This run uses the IHP SG13G2 PDK with a modified .lib file. The gates' delay, capacitance and power values were changed, so the results differ from those of the original IHP SG13G2. The other PDK files (.lef, .gds, wire RC) are unchanged.

`config.mk`:
```
export PLATFORM = ihp-sg13g2
export DESIGN_NAME = add_sub_serial_p
export DESIGN_NICKNAME = d
export VERILOG_FILES = /design/src/rtl/add_sub_serial_p.sv
export SDC_FILE = /design/constraint.sdc
export NUM_CORES = 1
export LEC_CHECK = 0
export ABC_AREA = 1
export BUFFER_PORTS_ARGS = -buffer_cell sg13g2_buf_2
export CORE_MARGIN = 30
export CORE_UTILIZATION = 50
export CTS_CLUSTER_DIAMETER = 40
export DETAILED_ROUTE_END_ITERATION = 16
export LIB_FILES = /design/modified/sg13g2_stdcell_typ_1p20V_25C.lib
export PLACE_DENSITY = 0.75
export SLEW_MARGIN = 20
export SYNTH_ARGS = -nofsm -noshare
export SYNTH_HDL_FRONTEND = slang
export SYNTH_SLANG_ARGS = --single-unit
export TNS_END_PERCENT = 100
```
`constraint.sdc`:
```
create_clock -name clk -period 1.05 [get_ports clk]
set_input_delay 0.21 -clock clk [delete_from_list [all_inputs] [get_ports clk]]
set_output_delay 0.21 -clock clk [all_outputs]
set_load 0.005 [all_outputs]
```
`src/rtl/add_sub_serial_p.sv`:
```
// Digit-serial adder/subtractor: DIGIT bits per cycle, LSB first, over WIDTH-bit operands,
// with valid/ready handshakes, carry/no-borrow and signed overflow flags.
module add_sub_serial_p #(
    parameter int unsigned WIDTH = 8,
    parameter int unsigned DIGIT = 1
) (
    input  logic             clk,
    input  logic             rst,
    input  logic             in_valid,
    output logic             in_ready,
    input  logic             mode,
    input  logic [WIDTH-1:0] a,
    input  logic [WIDTH-1:0] b,
    output logic             out_valid,
    input  logic             out_ready,
    output logic [WIDTH-1:0] out,
    output logic             cout,
    output logic             ovf,
    output logic             busy
);

    localparam int unsigned NDIG = WIDTH / DIGIT;
    localparam int unsigned CW   = $clog2(NDIG) + 1;

    typedef enum logic [1:0] {
        S_IDLE = 2'd0,
        S_ADD  = 2'd1,
        S_DONE = 2'd2
    } state_t;

    state_t             r_state;
    state_t             w_state_nxt;
    logic [WIDTH-1:0]   r_a;
    logic [WIDTH-1:0]   r_b;
    logic               r_carry;
    logic [CW-1:0]      r_count;
    logic [WIDTH-1:0]   r_out;
    logic               r_cout;
    logic               r_ovf;
    logic               r_in_ready;
    logic               r_out_valid;
    logic               r_busy;
    logic [DIGIT:0]     w_sum;
    logic               w_last;
    logic               w_msb_cin;

    assign w_sum  = {1'b0, r_a[DIGIT-1:0]} + {1'b0, r_b[DIGIT-1:0]} + (DIGIT+1)'(r_carry);
    assign w_last = (r_state == S_ADD) && (r_count == CW'(NDIG - 1));
    // Carry into the MSB recovered from the MSB sum bit: s = a ^ b ^ cin.
    assign w_msb_cin = r_a[DIGIT-1] ^ r_b[DIGIT-1] ^ w_sum[DIGIT-1];

    // State register plus handshake/busy flags registered from the next state.
    always_ff @(posedge clk or posedge rst) begin
        if (rst) begin
            r_state     <= S_IDLE;
            r_in_ready  <= 1'b1;
            r_out_valid <= 1'b0;
            r_busy      <= 1'b0;
        end else begin
            r_state     <= w_state_nxt;
            r_in_ready  <= (w_state_nxt == S_IDLE);
            r_out_valid <= (w_state_nxt == S_DONE);
            r_busy      <= (w_state_nxt == S_ADD);
        end
    end

    always_comb begin
        w_state_nxt = r_state;
        case (r_state)
            S_IDLE:  if (in_valid)  w_state_nxt = S_ADD;
            S_ADD:   if (w_last)    w_state_nxt = S_DONE;
            S_DONE:  if (out_ready) w_state_nxt = S_IDLE;
            default: w_state_nxt = S_IDLE;
        endcase
    end

    // Datapath: capture at accept, one digit per ADD cycle, hold otherwise.
    always_ff @(posedge clk or posedge rst) begin
        if (rst) begin
            r_a     <= '0;
            r_b     <= '0;
            r_carry <= 1'b0;
            r_count <= '0;
            r_out   <= '0;
            r_cout  <= 1'b0;
            r_ovf   <= 1'b0;
        end else begin
            case (r_state)
                S_IDLE: begin
                    if (in_valid) begin
                        r_a     <= a;
                        r_b     <= mode ? ~b : b;
                        r_carry <= mode;
                        r_count <= '0;
                        r_out   <= '0;
                        r_cout  <= 1'b0;
                        r_ovf   <= 1'b0;
                    end
                end
                S_ADD: begin
                    r_out   <= (r_out >> DIGIT) | (WIDTH'(w_sum[DIGIT-1:0]) << (WIDTH - DIGIT));
                    r_a     <= r_a >> DIGIT;
                    r_b     <= r_b >> DIGIT;
                    r_carry <= w_sum[DIGIT];
                    r_count <= r_count + CW'(1);
                    if (w_last) begin
                        r_cout <= w_sum[DIGIT];
                        r_ovf  <= w_msb_cin ^ w_sum[DIGIT];
                    end
                end
                default: ;
            endcase
        end
    end

    assign in_ready  = r_in_ready;
    assign out_valid = r_out_valid;
    assign busy      = r_busy;
    assign out       = r_out;
    assign cout      = r_cout;
    assign ovf       = r_ovf;

endmodule
```
`ihp-sg13g2_excerpts/config.mk`:
```
# From ihp-sg13g2/config.mk (excerpt)
# A value set with ?= is a default, which the design's own settings replace.
export DONT_USE_CELLS += \
sg13g2_lgcp_1 \
sg13g2_sighold \
sg13g2_slgcp_1 \
sg13g2_dfrbp_2
export CORE_MARGIN ?= 17.5
export PLACE_DENSITY ?= 0.65
export MIN_ROUTING_LAYER    ?= Metal2
export MAX_ROUTING_LAYER    ?= Metal5
```
`ihp-sg13g2_excerpts/tech.lef`:
```
# From ihp-sg13g2/lef/sg13g2_tech.lef (excerpt)
LAYER Metal2
  TYPE ROUTING ;
  DIRECTION VERTICAL ;
  PITCH 0.48 ;
  WIDTH 0.20 ;
END Metal2
LAYER Metal3
  TYPE ROUTING ;
  DIRECTION HORIZONTAL ;
  PITCH 0.42 ;
  WIDTH 0.20 ;
END Metal3
LAYER Metal4
  TYPE ROUTING ;
  DIRECTION VERTICAL ;
  PITCH 0.48 ;
  WIDTH 0.20 ;
END Metal4
LAYER Metal5
  TYPE ROUTING ;
  DIRECTION HORIZONTAL ;
  PITCH 0.42 ;
  WIDTH 0.20 ;
END Metal5
# From ihp-sg13g2/lef/sg13g2_stdcell.lef (excerpt)
SITE CoreSite
  CLASS CORE ;
  SIZE 0.48 BY 3.78 ;
END CoreSite
```
`ihp-sg13g2_excerpts/setRC.tcl`:
```
# From ihp-sg13g2/setRC.tcl (excerpt)
# kohm/um and pF/um, for estimates until the routed wires are extracted.
set_layer_rc -layer Metal2 -resistance 2.53519E-03 -capacitance 1.69121E-04
set_layer_rc -layer Metal3 -resistance 1.54329E-03 -capacitance 1.82832E-04
set_layer_rc -layer Metal4 -resistance 6.31424E-04 -capacitance 1.66454E-04
set_layer_rc -layer Metal5 -resistance 6.84051E-04 -capacitance 8.57431E-05
set_wire_rc -signal -resistance 2.07259E-03 -capacitance 1.73072E-04
set_wire_rc -clock -resistance 2.48603E-03 -capacitance 1.44812E-04
```
`ihp-sg13g2_excerpts/modified/cells.lib`:
```
/* modified .lib: these are not the original PDK's values */
/* An excerpt, not the whole library; the values are the modified ones that the flow read. Cells:
   for some kinds of gate, the type with the most instances after synthesis (run 1). It also covers
   part of the worst setup path after synthesis (run 1). Some of that path's arcs have their delay
   table, with only the index points near the path's slews and loads. Of an arc's conditions, only
   those that set its delay on the path are kept. The other tables are samples, cut to their first
   index points. Other cells, attributes and tables are omitted. */
/* /design/modified/sg13g2_stdcell_typ_1p20V_25C.lib (modified) */
library (sg13g2_stdcell_typ_1p20V_25C) {
  delay_model : table_lookup;
  capacitive_load_unit (1,pf);
  leakage_power_unit : "1pW";
  time_unit : "1ns";
  voltage_unit : "1V";
  nom_voltage : 1.2;
  power_lut_template (POWER_7x7ds1) {
    variable_1 : input_transition_time;
    variable_2 : total_output_net_capacitance;
  }
  lu_table_template (TIMING_DELAY_7x7ds1) {
    variable_1 : input_net_transition;
    variable_2 : total_output_net_capacitance;
  }
  power_lut_template (passive_POWER_7x1ds1) {
    variable_1 : input_transition_time;
  }
  cell (sg13g2_a21oi_1) {
    area : 9.072;
    cell_leakage_power : 154.544;
    pin (Y) {
      direction : "output";
      function : "!((A1*A2)+B1)";
      max_capacitance : 0.3;
      timing () {
        related_pin : "A1";
        timing_sense : negative_unate;
        timing_type : combinational;
        cell_rise (TIMING_DELAY_7x7ds1) {
          index_1 ("0.0186, 0.0966, 0.174");
          index_2 ("0.001, 0.0234");
          values ( \
            "0.0243933, 0.0929256", \
            "0.0377769, 0.109804", \
            "0.045103, 0.123995" \
          );
        }
      }
    }
    pin (A1) {
      direction : "input";
      capacitance : 0.00367698;
    }
    pin (A2) {
      direction : "input";
      capacitance : 0.00372038;
    }
    pin (B1) {
      direction : "input";
      capacitance : 0.00351151;
    }
  }
  cell (sg13g2_buf_8) {
    area : 23.5872;
    cell_leakage_power : 1288.4;
    pin (X) {
      direction : "output";
      function : "A";
      max_capacitance : 2.4;
      timing () {
        related_pin : "A";
        timing_sense : positive_unate;
        timing_type : combinational;
        cell_rise (TIMING_DELAY_7x7ds1) {
          index_1 ("0.0186, 0.0966");
          index_2 ("0.001, 0.1872");
          values ( \
            "0.0525182, 0.120988", \
            "0.0880578, 0.157633" \
          );
        }
      }
    }
    pin (A) {
      direction : "input";
      capacitance : 0.00907973;
    }
  }
  cell (sg13g2_dfrbpq_1) {
    area : 48.9888;
    cell_leakage_power : 668.776;
    pin (Q) {
      direction : "output";
      function : "IQ";
      max_capacitance : 0.3;
      timing () {
        related_pin : "CLK";
        timing_sense : non_unate;
        timing_type : rising_edge;
        cell_rise (TIMING_DELAY_7x7ds1) {
          index_1 ("0.0186, 0.0966, 0.174");
          index_2 ("0.001, 0.0234");
          values ( \
            "0.121923, 0.172814", \
            "0.151229, 0.202568", \
            "0.171251, 0.222495" \
          );
        }
      }
    }
    pin (CLK) {
      direction : "input";
      capacitance : 0.00288047;
      internal_power () {
        rise_power (passive_POWER_7x1ds1) {
          index_1 ("0.0186, 0.0966");
          values ( \
            "0.00972118, 0.00938124" \
          );
        }
      }
    }
    pin (D) {
      direction : "input";
      capacitance : 0.0014764;
    }
    pin (RESET_B) {
      direction : "input";
      capacitance : 0.00529013;
    }
    ff (IQ,IQN) {
      clear : "RESET_B'";
      clocked_on : "CLK";
      next_state : "D";
    }
  }
  cell (sg13g2_inv_1) {
    area : 5.4432;
    cell_leakage_power : 91.3546;
    pin (Y) {
      direction : "output";
      function : "!(A)";
      max_capacitance : 0.3;
      timing () {
        related_pin : "A";
        timing_sense : negative_unate;
        timing_type : combinational;
        cell_rise (TIMING_DELAY_7x7ds1) {
          index_1 ("0.0186, 0.0966");
          index_2 ("0.001, 0.0234, 0.039");
          values ( \
            "0.0156292, 0.0645216, 0.0973841", \
            "0.0302734, 0.096808, 0.13098" \
          );
        }
      }
    }
    pin (A) {
      direction : "input";
      capacitance : 0.00332624;
    }
  }
  cell (sg13g2_nand2_1) {
    area : 7.2576;
    cell_leakage_power : 109.682;
    pin (Y) {
      direction : "output";
      function : "!(A*B)";
      max_capacitance : 0.3;
      timing () {
        related_pin : "A";
        timing_sense : negative_unate;
        timing_type : combinational;
        cell_fall (TIMING_DELAY_7x7ds1) {
          index_1 ("0.0186, 0.0966, 0.174");
          index_2 ("0.001, 0.0234");
          values ( \
            "0.0174866, 0.0720024", \
            "0.0307001, 0.0960474", \
            "0.0381482, 0.116695" \
          );
        }
      }
      internal_power () {
        related_pin : "B";
        rise_power (POWER_7x7ds1) {
          index_1 ("0.0186, 0.0966");
          index_2 ("0.001, 0.0234, 0.039");
          values ( \
            "0.00264705, 0.00284726, 0.00281376", \
            "0.00244003, 0.00266253, 0.00266958" \
          );
        }
      }
    }
    pin (A) {
      direction : "input";
      capacitance : 0.00337654;
    }
    pin (B) {
      direction : "input";
      capacitance : 0.0034844;
    }
  }
  cell (sg13g2_nor2_1) {
    area : 7.2576;
    cell_leakage_power : 150.921;
    pin (Y) {
      direction : "output";
      function : "!(A+B)";
      max_capacitance : 0.3;
    }
    pin (A) {
      direction : "input";
      capacitance : 0.00282783;
    }
    pin (B) {
      direction : "input";
      capacitance : 0.00271473;
    }
  }
  cell (sg13g2_nor2_2) {
    area : 10.8864;
    pin (Y) {
      direction : "output";
      function : "!(A+B)";
      max_capacitance : 0.3;
      timing () {
        related_pin : "B";
        timing_sense : negative_unate;
        timing_type : combinational;
        cell_rise (TIMING_DELAY_7x7ds1) {
          index_1 ("0.0186, 0.0966");
          index_2 ("0.0234, 0.039");
          values ( \
            "0.0566108, 0.0826357", \
            "0.0759479, 0.102557" \
          );
        }
      }
    }
    pin (A) {
      direction : "input";
      capacitance : 0.00539709;
    }
    pin (B) {
      direction : "input";
      capacitance : 0.00521202;
    }
  }
  cell (sg13g2_nor2b_1) {
    area : 9.072;
    pin (Y) {
      direction : "output";
      function : "!(A+!B_N)";
      max_capacitance : 0.3;
      timing () {
        related_pin : "B_N";
        timing_sense : positive_unate;
        timing_type : combinational;
        cell_fall (TIMING_DELAY_7x7ds1) {
          index_1 ("0.0186, 0.0966");
          index_2 ("0.001, 0.0234");
          values ( \
            "0.0335894, 0.0643638", \
            "0.0526246, 0.0840721" \
          );
        }
      }
    }
    pin (A) {
      direction : "input";
      capacitance : 0.00271884;
    }
    pin (B_N) {
      direction : "input";
      capacitance : 0.00210731;
    }
  }
  cell (sg13g2_o21ai_1) {
    area : 9.072;
    cell_leakage_power : 292.538;
    pin (Y) {
      direction : "output";
      function : "!((A1+A2)*B1)";
      max_capacitance : 0.3;
      timing () {
        related_pin : "B1";
        timing_sense : negative_unate;
        timing_type : combinational;
        when : "(!A1 * A2)";
        cell_rise (TIMING_DELAY_7x7ds1) {
          index_1 ("0.0186, 0.0966");
          index_2 ("0.001, 0.0234, 0.039");
          values ( \
            "0.0188721, 0.0747814, 0.112429", \
            "0.0359942, 0.106024, 0.14449" \
          );
        }
      }
    }
    pin (A1) {
      direction : "input";
      capacitance : 0.00354013;
    }
    pin (A2) {
      direction : "input";
      capacitance : 0.00350763;
    }
    pin (B1) {
      direction : "input";
      capacitance : 0.00337011;
    }
  }
  cell (sg13g2_or2_1) {
    area : 9.072;
    cell_leakage_power : 292.982;
    pin (X) {
      direction : "output";
      function : "(A+B)";
      max_capacitance : 0.3;
      timing () {
        related_pin : "A";
        timing_sense : positive_unate;
        timing_type : combinational;
        cell_rise (TIMING_DELAY_7x7ds1) {
          index_1 ("0.0186, 0.0966");
          index_2 ("0.001, 0.0234");
          values ( \
            "0.0343837, 0.074628", \
            "0.0570535, 0.0976171" \
          );
        }
      }
    }
    pin (A) {
      direction : "input";
      capacitance : 0.00244406;
    }
    pin (B) {
      direction : "input";
      capacitance : 0.00227415;
    }
  }
  cell (sg13g2_xor2_1) {
    area : 14.5152;
    cell_leakage_power : 284.618;
    pin (X) {
      direction : "output";
      function : "(A^B)";
      max_capacitance : 0.3;
      timing () {
        related_pin : "A";
        timing_sense : non_unate;
        timing_type : combinational;
        cell_rise (TIMING_DELAY_7x7ds1) {
          index_1 ("0.0186, 0.0966, 0.174");
          index_2 ("0.001, 0.0234");
          values ( \
            "0.0317121, 0.10296", \
            "0.0471634, 0.120834", \
            "0.056619, 0.13588" \
          );
        }
      }
      internal_power () {
        related_pin : "B";
        rise_power (POWER_7x7ds1) {
          index_1 ("0.0186, 0.0966");
          index_2 ("0.001, 0.0234");
          values ( \
            "0.0108355, 0.010197", \
            "0.00977285, 0.0096882" \
          );
        }
      }
    }
    pin (A) {
      direction : "input";
      capacitance : 0.00712413;
    }
    pin (B) {
      direction : "input";
      capacitance : 0.00636816;
    }
  }
}
```
(results with the modified .lib)
[Word-level counts from Yosys, hierarchy flattened]
Index checks and enable logic that the tools add are counted.
Operators by class
  multiplexer cells: 20
  bitwise logic cells: 5
  reductions and logical operators: 6
  $add $sub $neg: 3
  eq/ne operators: 7
Operators with widths (count)
  $pmux W8 S2: 3
  $mux W8: 4
  $not A8 Y8: 1
  $or A7 B8 Y8: 1
  $pmux W4 S2: 1
  $mux W2: 3
  $pmux W1 S2: 3
  $pmux W2 S3: 1
  $add A4 B1 Y4 const B: 1
  $eq A2 B1 Y1 const B: 2
  $eq A2 B2 Y1 const B: 2
  $eq A4 B3 Y1 const B: 1
  $logic_not A2 Y1: 2
  $mux W1: 4
  $mux W4: 1
  $ne A2 B2 Y1 const B: 2
  $reduce_and A3 Y1: 1
  $xor A1 B1 Y1: 3
  $add A1 B1 Y2: 1
  $add A2 B1 Y2: 1
  $reduce_and A2 Y1: 1
  $reduce_bool A2 Y1: 1
  $logic_and A1 B1 Y1: 1
Storage, ports and cells
  bits in registers: 36
  bits of input ports: 21
  logic and storage cells: 52
  output and inout bits: 13

[Depth between registers and ports, before layout]
Gate-level depths: netlist (run 1).
  depth in word-level cells: 6
  mapped depth: 7
  mapped depth without buffers: 7

[Worst setup path before layout (run 1)]
OpenSTA, ideal clock, no wires.
  path type: input-to-reg
  start: input in_valid
  end: register r_out[2] (netlist: out[2])
  required time: 0.954 ns
  path buffers: 1
  path slack: 0.496 ns
  stages on the path: 5
  data arrival time: 0.458 ns
  cells stage by stage: nor2b_1 > nor2_2 > buf_8 > nand2_1 > o21ai_1
Between the ends
  longest elaborated chain between the ends: 2
Ends and longest elaborated chain
  start, declared: line 9  | input logic in_valid,
  $ne A2 B2 Y1 (no line)
  $reduce_and A2 Y1 (no line)
  end signal, assigned: line 101  | r_out <= (r_out >> DIGIT) | (WIDTH'(w_sum[DIGIT-1:0]) << (WIDTH - DIGIT));
  end, declared: line 37  | logic [WIDTH-1:0] r_out;
Every way passes these cells.
A chain may end at the register's enable or synchronous reset.

[Worst setup path in the final report (run 1)]
  start: register r_state[0]
  end: register r_b[1]
Between the ends
  longest elaborated chain between the ends: 3
Ends and longest elaborated chain
  start, declared: line 31  | state_t r_state;
  start signal, assigned: line 60  | r_state <= w_state_nxt;
  $eq A2 B1 Y1 or $logic_not A2 Y1 (tied branches): line 88  | case (r_state)
  $reduce_bool A2 Y1 (no line) or $ne A2 B2 Y1 (tied branches)
  $reduce_and A2 Y1 (no line)
  end signal, assigned: line 92  | r_b <= mode ? ~b : b;
  end signal, assigned: line 103  | r_b <= r_b >> DIGIT;
  end, declared: line 34  | logic [WIDTH-1:0] r_b;
Several ways; a longest one is shown, not always the timed one.

[Use of the excerpt's cells after synthesis (run 1)]
Instances and area
  nand2_1: count 60, area 435.5 sq um
  dfrbpq_1: count 34, area 1665.6 sq um
  inv_1: count 14, area 76.2 sq um
  o21ai_1: count 10, area 90.7 sq um
  xor2_1: count 7, area 101.6 sq um
  nor2_1: count 7, area 50.8 sq um
  a21oi_1: count 6, area 54.4 sq um
  buf_8: count 3, area 70.8 sq um
  nor2_2: count 3, area 32.7 sq um
  nor2b_1: count 2, area 18.1 sq um
  or2_1: count 1, area 9.1 sq um
  types not in the excerpt (8): count 35, area 328.3 sq um
  all cells: count 182, area 2933.8 sq um

[Slew, load and delay along the worst setup path after synthesis (run 1)]
OpenSTA, ideal clock, no wires.
Start of the path
  path type: input-to-reg
  input arrival: 0.2100 ns
Arcs
  nor2b_1: pins B_N -> Y, edges fall -> fall, input slew 0.0000 ns, output load 0.0051 pF, cell delay 0.0346 ns, arrival at the output 0.2446 ns
  nor2_2: pins B -> Y, edges fall -> rise, input slew 0.0188 ns, output load 0.0325 pF, cell delay 0.0718 ns, arrival at the output 0.3164 ns
  buf_8: pins A -> X, edges rise -> rise, input slew 0.0853 ns, output load 0.0346 pF, cell delay 0.0954 ns, arrival at the output 0.4118 ns
  nand2_1: pins A -> Y, edges rise -> fall, input slew 0.0314 ns, output load 0.0033 pF, cell delay 0.0254 ns, arrival at the output 0.4372 ns
  o21ai_1: pins B1 -> Y, edges fall -> rise, input slew 0.0197 ns, output load 0.0015 pF, cell delay 0.0203 ns, arrival at the output 0.4575 ns
At the end point
  data arrival time: 0.4575 ns
  required time: 0.9538 ns
  path slack: 0.4963 ns

(results with the modified .lib)
==> results of run 1 <==
[cell families (layout without fill, tap and decap cells)]
kind of cell | Yosys count | count (layout) | synth area share (%)
simple gates | 100 | 100 | 27.0
flops | 34 | 34 | 56.8
buf+inv | 21 | 76 | 6.18
compound gates | 19 | 19 | 6.12
xor+xnor | 8 | 8 | 3.96
[registers in the layout, summed over array words and instances, names as in the netlist, 4 cells and up]
register  flops
r_count       4
r_b           8
r_a           8
out           8
[power by group]
part | internal (µW) | switching [µW]
registers | 2130 | 220
clock network | 528 | 309
logic | 552 | 561
[worst max-delay path, delay by kind of cell, from the launching register on]
family | cells | cell delay (ns)
DFF | 1 | 0.19
buffers and inverters | 3 | 0.35
and+or+nand+nor | 3 | 0.14
[layout by cell type, fill, tap and decap left out, drive strengths merged]
cell / netlist / routed
nand2b: 4 / 4
xor2: 7 / 7
o21ai: 10 / 10
dfrbpq: 34 / 34
buf: 6 / 61
nand3: 19 / 19
nand2: 60 / 60
a21oi: 6 / 6
xnor2: 1 / 1
a21o: 1 / 1
a22oi: 2 / 2
nor2b: 2 / 2
or2: 1 / 1
nor3: 4 / 4
inv: 15 / 15
nor2: 10 / 10
[worst paths after layout]
kind | from | cells after the start | end | slack, ns
max in group asynchronous | rst | 3 | r_count[2] | 0.51
max | r_state[0] | 6 | r_b[1] | 0.29
min reg2reg | cout | 2 | cout | 0.21
max reg2reg | r_state[0] | 6 | r_b[1] | 0.29
min | a[2] | 3 | r_a[2] | 0.14
min in group asynchronous | rst | 2 | r_b[7] | 0.28
[routing by layer]
layer   vias to the layer above  wire (µm)  part of all wire (%)
Metal1                      714          -                     -
Metal2                      525       2840                    54
Metal3                       21       2360                    45
Metal4                        0         93                   1.8
Metal5                        -          0                     0
[synthesized netlist by cell type (all sizes together)]
master   n
xor2     7
nor3     4
nor2    10
nand2b   4
a22oi    2
nand2   60
nor2b    2
dfrbpq  34
buf      6
xnor2    1
a21oi    6
a21o     1
nand3   19
inv     15
o21ai   10
or2      1
[cell type report]
cell class | instances | area, µm² | area share (%)
Timing Repair Buffer | 46 | 396 | 11.6
Inverter | 15 | 83.5 | 2.44
Sequential cell | 34 | 1670 | 48.8
Clock buffer | 15 | 185 | 5.42
Multi-Input combinational cell | 127 | 1090 | 31.8
[through the flow]
stage | power, µW | hold slack, ns | util (%) | instance area, µm²
5_1_grt | 4530 | 0.132 | 59.2 | 3420
3_3_place_gp | 3460 | 0.204 | 56.0 | 3230
6_report | 4300 | 0.142 | 59.2 | 3420
4_1_cts | 4340 | 0.135 | 59.2 | 3420
2_1_floorplan | 3130 | 0.196 | - | 2930
3_5_place_dp | 3500 | 0.207 | 56.0 | 3230
==> run metrics, run 1 <==
cts repair resizes 0; share of the synthesized area in the top cell type between 50% and 60%; Root Buffer Master buf_4; Synth Net Count 203; Synth area leader dfrbpq_1; Setup Crit Path Kind reg2reg; Hold-fix buffers, CTS 0; pin slew with the least headroom to its limit slightly above 0.2 ns; Slew Limit Fails 0; WP data arrival 0.88 ns; worst setup margin 0.288 ns; setup TNS 0 ns; Critical Path End Type register; Netlist cell types 19; Synth Cell Area 2930 µm²; GR Util Metal2 slightly above 10%; critical path launch point type register; placed cells 222; CTS tree done; RSZ-0062 raised after global routing no; Max Fanout on Critical Path 8; CTS max path bufs 2; vias in the first global route 1320; Vias/cell approximately 5.3; Max Cap Viol 0; Hold Crit Class in2reg; Layout Nets 254; Die Wd 137 µm; die height 137 µm; FF+latch count, synth 34; max incr delay on CP about 0.19 ns; relative slew slack approximately 90%; post-route clock skew 0.00391 ns; row count 20; global route hottest layer Metal2; power density cells 1260 nW/µm²; cells along the critical path inv_1 -> nor2_2 -> buf_2 -> buf_1 -> nand2_1 -> nand3_1; filler cell count around 320; tap cells 0; First DRT Iteration DRCs 48; Layout Cells excl Fill 237; Cells after Synth 182; Leak 0.230 µW; Crit-path slowest cell dfrbpq_1; Final Hold Vio Count 0; Worst-path clk slew about 0.040 ns; largest net degree at the start of global routing 9; Initial Util 50.8%; remaining global-route overflow 0; H-Tree Depth 3; fin crit period 0.762 ns; Post-DRT Antenna Nets 0; fin crit share 72.6%; pins over their fanout limit 0; Placer Congestion 0.515; Worst-Skew Late Latency 0.20 ns; CP required 1.16 ns; GR Util All Layers 4.08%; drt first pass iters 4; routed via count 1260; WL final 5300 µm; post-CTS setup repair buffer count 0; CTS buffer count 9; first-pass GRT wire length between 8000 and 9000 µm; WL per Instance between 20 and 25 µm; layout cell share with drive strength beyond 1 22.4%; Synth-to-Final Area Change 16.5%; clock sink count 34; syn avg cell area between 15 and 20 µm²; Metal4 Track Usage GR 0%; pre-CTS WS about 0.28 ns; DRC Markers 0; FMAX 1310 MHz; Metal3 global-route usage 6.52%; antenna fix cells 0; initial antenna violation count 0; Yosys warning total 1; hpwl dp roughly 4200 µm; Setup Viol. Count Final 0; outcome complete, no violations; total die area 18700 µm²; IO Port Bufs 33; Ports 34; register area share after synthesis 56.8%; maximum VDD drop about 6700 µV; core footprint 5770 µm²; top cells by area, synth dfrbpq_1 (57%), nand2_1 (15%), nand3_1 (5.9%)
No activity file was read; power rests on OpenSTA's default activity.
==> inputs of run 2 (changes only) <==
- ABC_AREA: 1 -> 0
- PLACE_DENSITY: 0.75 -> 0.74
- clock period: 1.05 -> 0.8 ns (I/O delays scaled with it)
(results with the modified .lib)
==> run 2 against run 1 <==
Wire length up 11%. Via count up 8.0%. Cell area up 6.2%. Largest cell class unchanged. Sequential share of layout area down 2.8 points. Highest routed layer unchanged. Non-clock buffer count up 6. Combinational power up 77%. Final cell count down 3.0%. Worst setup slack worse by 0.21 ns.
==> run metrics, run 2 <==
wire length on Metal3 2600 µm (+10%); syn avg cell area 17.9 µm² (+11%); Sw Pwr 1660 µW (+52%); cell mode on critical path buf_1; clock sink count 34 (unchanged); Placer Congestion 0.505 (-1.9%); most frequent cells in the layout buf_2 (39), dfrbpq_1 (33), o21ai_1 (32); Max Fanout on Critical Path 8 (unchanged); highest layer used for signal routing Metal4; post-route clock skew 0.00386 ns (-0.0000489 ns); WL Metal2 3260 µm (+15%); Final Hold Vio Count 0 (unchanged); Cells after Synth 174 (-4.4%); Ports 34 (unchanged); Hold Crit Class in2reg; Setup Viol. Count Final 0 (unchanged); hpwl dp 4660 µm (+12%); Critical Path End Type register; max incr delay on CP 0.22 ns (+0.03 ns); synth cell count leaders dfrbpq_1 (34), o21ai_1 (32), a22oi_1 (15), inv_1 (15), nand2b_1 (11); Die Wd 139 µm (+1.7%); Post-DRT Antenna Nets 0 (unchanged); die height 139 µm (+1.7%); FMAX 1380 MHz (+5.6%); initial antenna violation count 0 (unchanged); Root Buffer Master buf_4; CP required 0.92 ns (-0.24 ns); maximum VDD drop 8670 µV (+30%); Synth Net Count 195 (-3.9%); post-CTS setup repair buffer count 0 (unchanged); relative slew slack 92.6% (+0.79 points); antenna fix cells 0 (unchanged); power density cells 1760 nW/µm² (+40%); Clk pwr share 17.3% (-2.2 points); CTS tree done; CTS max path bufs 2 (unchanged); RSZ-0062 raised after global routing no; Synth-to-Final Area Change 16.6% (about the same); sw frac 26.0% (+0.61 points); layout cell share with drive strength beyond 1 24.8% (+2.4 points); tap cells 0 (unchanged); routed wl Metal4 24 µm (-74%); FF+latch count, synth 34 (unchanged); H-Tree Depth 3 (unchanged); Int Pwr 4720 µW (+47%); number of buffer and inverter stages on the critical path 2 (-1); Initial Util 52.6% (+1.8 points); WL per Instance 25.6 µm (+15%); Seq pwr share 51.7% (-2.9 points); total die area 19300 µm² (+3.4%); core footprint 5910 µm² (+2.5%); DRC Markers 0 (unchanged); Layout Utilization 61.3% (+2.1 points); row count 20 (unchanged); Synth Cell Area 3110 µm² (+6.1%); IO Port Bufs 33 (unchanged); Leak 0.237 µW (+3.3%); fin crit period 0.722 ns (-0.0402 ns); Slew Limit Fails 0 (unchanged); fin crit share 90.3% (+18 points); logic gate share of total power 31.0% (+5.1 points); pins over their fanout limit 0 (unchanged); CTS buffer count 9 (unchanged); setup TNS 0 ns (unchanged); largest net degree at the start of global routing 9 (unchanged); pin slew with the least headroom to its limit 0.185 ns (-0.0198 ns); critical path launch point type register; outcome complete, no violations; Max Cap Viol 0 (unchanged); cells along the critical path buf_1 -> buf_1 -> a22oi_1 -> o21ai_1; WL final 5880 µm (+11%); first-pass GRT wire length 8890 µm (+9.0%); Worst-path clk slew 0.04 ns (about the same); Hold-fix buffers, CTS 0 (unchanged); top_reg_cell synth dfrbpq_1; remaining global-route overflow 0 (unchanged); Worst-Skew Late Latency 0.21 ns (about the same); routed via count 1361 (+8.0%); top cells by area, synth dfrbpq_1 (54%), o21ai_1 (9.3%), a22oi_1 (5.2%); filler cell count 314 (-1.3%); GR Util All Layers 4.20% (+0.12 points); Yosys warning total 1 (unchanged); Crit-path slowest cell dfrbpq_1; vias in the first global route 1413 (+7.0%); Layout Nets 247 (-2.8%); WP data arrival 0.84 ns (-0.04 ns); Synth area leader dfrbpq_1; Netlist cell types 24 (+5); Vias/cell 5.92 (+11%); CP top delay family buffers and inverters; register area share after synthesis 53.5% (-3.3 points); most common cell in the netlist dfrbpq_1; Setup Crit Path Kind reg2reg; First DRT Iteration DRCs 68 (+42%); drt first pass iters 4 (unchanged); share of the synthesized area in the top cell type 53.5% (-3.3 points); commonest non-fill, non-tap cell in the layout buf_2
run 2: cell count changes in the layout (fill, tap and decap cells not counted), moves of 3 or more:
cell      previous run  this run
nand2b_1             4        11
and2_1               0         7
nand3_1             19         4
a21oi_1              6         2
nor2_1               7         4
buf_4                9        13
o21ai_1             10        32
nand2_1             60         3
mux2_1               0         4
a22oi_1              2        15
a21o_1               1         8
run 2: path summary, 6_finish.rpt:
| path | from | slack [ns] | cells after the start | endpoint |
|---|---|---|---|---|
| worst max-delay path | r_state[0] | 0.08 | 4 | r_a[6] |
| worst min-delay path | a[7] | 0.09 | 3 | r_a[7] |
| worst max register to register | r_state[0] | 0.08 | 4 | r_a[6] |
| worst min register to register | out[0] | 0.21 | 1 | out[0] |
| max in group asynchronous | rst | 0.37 | 3 | ovf |
| min in group asynchronous | rst | 0.26 | 2 | r_b[6] |
run 2: cells by family after synthesis:
family / after synthesis / share of synthesized area (%)
simple gates: 41 / 12.1
buf+inv: 26 / 8.10
flops: 34 / 53.5
compound gates: 58 / 18.9
xor+xnor: 11 / 5.13
mux: 4 / 2.33
run 2: what timing repair did:
item / 4_1_cts / 5_1_grt
endpoints found under the setup margin: 1 / 1
gates cloned: 0 / 0
gates resized for setup: 1 / 2
run 2: cell type report:
type,count,area (µm²),area share [%]
inverters,15,81.6,2.25
clock buffers,15,185,5.10
multi-input cells,114,1200,33.0
repair buffers,52,499,13.7
flip-flops and latches,34,1670,45.9
run 2: worst min-delay path: stages:
cell and delay (ns):
buf_2 0.05, inv_1 0.02, o21ai_1 0.04
run 2: power groups by stage:
| stage | clock [µW] | sequential (µW) | combinational, µW |
|---|---|---|---|
| 2_1_floorplan | 0 | 3210 | 1550 |
| 3_3_place_gp | 0 | 3280 | 1870 |
| 3_5_place_dp | 0 | 3310 | 1950 |
| 4_1_cts | 1120 | 3290 | 1960 |
| 5_1_grt | 1200 | 3350 | 2150 |
| 6_report | 1100 | 3300 | 1970 |
run 2: per-stage QoR:
step | total power (µW) | hold WS, ns | cell area (µm²) | setup WS (ns) | std cells
2_1_floorplan | 4760 | 0.198 | 3110 | 0.0341 | 174
3_3_place_gp | 5150 | 0.205 | 3430 | 0.132 | 215
3_5_place_dp | 5270 | 0.208 | 3430 | 0.0880 | 215
4_1_cts | 6380 | 0.0836 | 3610 | 0.0175 | 230
5_1_grt | 6700 | 0.0804 | 3630 | 0.0276 | 230
6_report | 6380 | 0.0892 | 3630 | 0.0778 | 230
run 2: metal layers:
metal / vias up / GRT usage (%)
Metal1: 733 / -
Metal2: 616 / 10.2
Metal3: 12 / 6.91
Metal4: 0 / 0
Metal5: - / 0
==> inputs of run 3 (changes only) <==
- clock period: 0.8 -> 0.9 ns (I/O delays scaled with it)
(results with the modified .lib)
==> run 3 against run 2 <==
First-iteration DRC count fell by 10%. Clock power fell by 10%. Via count fell by 0.88%. Worst setup slack improved by 0.0022 ns. Largest power group unchanged.
==> run metrics, run 3 (same netlist as run 2, synthesis figures left out) <==
commonest non-fill, non-tap cell in the layout buf_2; maximum VDD drop 14700 µV (+70%); FMAX 1220 MHz; Hold Crit Class in2reg; Setup Crit Path Kind reg2out; Root Buffer Master buf_4; Crit-path slowest cell dfrbpq_1; Layout Nets 244 (-1.2%); Placer Congestion 0.505 (about the same); pin slew with the least headroom to its limit 0.182 ns (-0.00276 ns); vias in the first global route 1500 (+6.2%); first-pass GRT wire length 9350 µm (+5.1%); GR Util All Layers 4.33% (+0.13 points); fin crit share 91.1%; CTS max path bufs 2 (unchanged); Setup Viol. Count Final 0 (unchanged); pins over their fanout limit 0 (unchanged); Worst-Skew Late Latency 0.21 ns (about the same); Critical Path End Type primary output; tap cells 0 (unchanged); WL per Instance 26.2 µm (+2.4%); IO Port Bufs 33 (unchanged); Final Hold Vio Count 0 (unchanged); WP data arrival 0.64 ns (-0.20 ns); filler cell count 313 (-0.32%); Vias/cell 5.94 (+0.43%); number of buffer and inverter stages on the critical path 2 (unchanged); layout cell share with drive strength beyond 1 24.2% (-0.55 points); Post-DRT Antenna Nets 0 (unchanged); most frequent cells in the layout buf_2 (44), dfrbpq_1 (34), o21ai_1 (32); Initial Util 52.6% (unchanged); fin crit period 0.820 ns; max incr delay on CP 0.22 ns (about the same); worst hold slack 0.112 ns (+0.0231 ns); First DRT Iteration DRCs 61 (-10%); Ports 34 (unchanged); drt first pass iters 4 (unchanged); relative slew slack 92.7% (+0.11 points); total die area 19300 µm² (unchanged); CP required 0.72 ns (-0.20 ns); remaining global-route overflow 0 (unchanged); DRC Markers 0 (unchanged); Max Fanout on Critical Path 8 (unchanged); Slew Limit Fails 0 (unchanged); Worst-path clk slew 0.04 ns (about the same); row count 20 (unchanged); CTS buffer count 9 (unchanged); post-route clock skew 0.00482 ns (+0.000957 ns); cell mode on critical path buf_2; cells along the critical path buf_2 -> buf_2; WL final 5940 µm (+1.0%); Synth-to-Final Area Change 14.1%; power density cells 1580 nW/µm² (-9.9%); Die Wd 139 µm (unchanged); die height 139 µm (unchanged); initial antenna violation count 0 (unchanged); setup TNS 0 ns (unchanged); Hold-fix buffers, CTS 0 (unchanged); outcome complete, no violations; antenna fix cells 0 (unchanged); hpwl dp 4660 µm (about the same); Leak 0.241 µW (+1.5%); CTS tree done; routed via count 1349 (-0.88%); H-Tree Depth 3 (unchanged); clock sink count 34 (unchanged); Max Cap Viol 0 (unchanged); CP top delay family buffers and inverters; critical path launch point type register; RSZ-0062 raised after global routing no; core footprint 5910 µm² (unchanged); post-CTS setup repair buffer count 0 (unchanged); largest net degree at the start of global routing 9 (unchanged)
## run 3: what timing repair did
| action | 4_1_cts | 5_1_grt |
|---|---|---|
| hold endpoints to repair | 0 | 0 |
| endpoints found under the setup margin | 0 | 1 |
| gates resized for setup | 0 | 1 |
## run 3: report_power, final
part / switching (µW) / internal (µW)
sequential: 350 / 2580
clock: 372 / 616
combinational: 755 / 946
## run 3: worst reg2reg max path, delay by kind of cell, from the launching register on
kind | cells | stage delay (ns)
buf+inv | 1 | 0.13
flops | 1 | 0.20
simple gates | 2 | 0.19
mux | 1 | 0.17
## run 3: worst paths after layout
kind	slack, ns	from	to	cells after the start
setup reg to reg	0.12	r_state[0]	ovf	4
max in group asynchronous	0.42	rst	r_b[5]	3
setup / recovery	0.08	out_valid	out_valid	2
min in group asynchronous	0.24	rst	r_state[0]	2
hold reg to reg	0.22	r_b[6]	r_b[6]	2
hold / removal	0.11	a[7]	r_a[7]	3
## run 3: stage by stage
stage                     util (%)  worst slack (ns)  area (µm²)  cells  power (µW)
final                         60.1            0.0800        3550    227        5620
after global routing          60.1            0.0178        3550    227        5930
after CTS                     60.0            0.0203        3550    227        5640
after detailed placement      56.9             0.120        3370    212        4650
after global placement        56.9             0.162        3370    212        4550
after floorplan                  -             0.114        3110    174        4230
## run 3: area by class of cell
cell class / instances / area (µm²) / share of cell area [%]
sequential: 34 / 1670 / 46.9
multi-input combinational: 114 / 1200 / 33.7
inverter: 15 / 81.6 / 2.30
timing repair buffer: 49 / 425 / 12.0
clock buffer: 15 / 185 / 5.21
## run 3: per-layer routing
layer / global-route usage [%] / wire length [µm] / vias to the layer above
Metal5: 0 / 0 / -
Metal3: 7.30 / 2670 / 10
Metal1: - / - / 722
Metal2: 10.3 / 3190 / 617
Metal4: 0 / 85 / 0
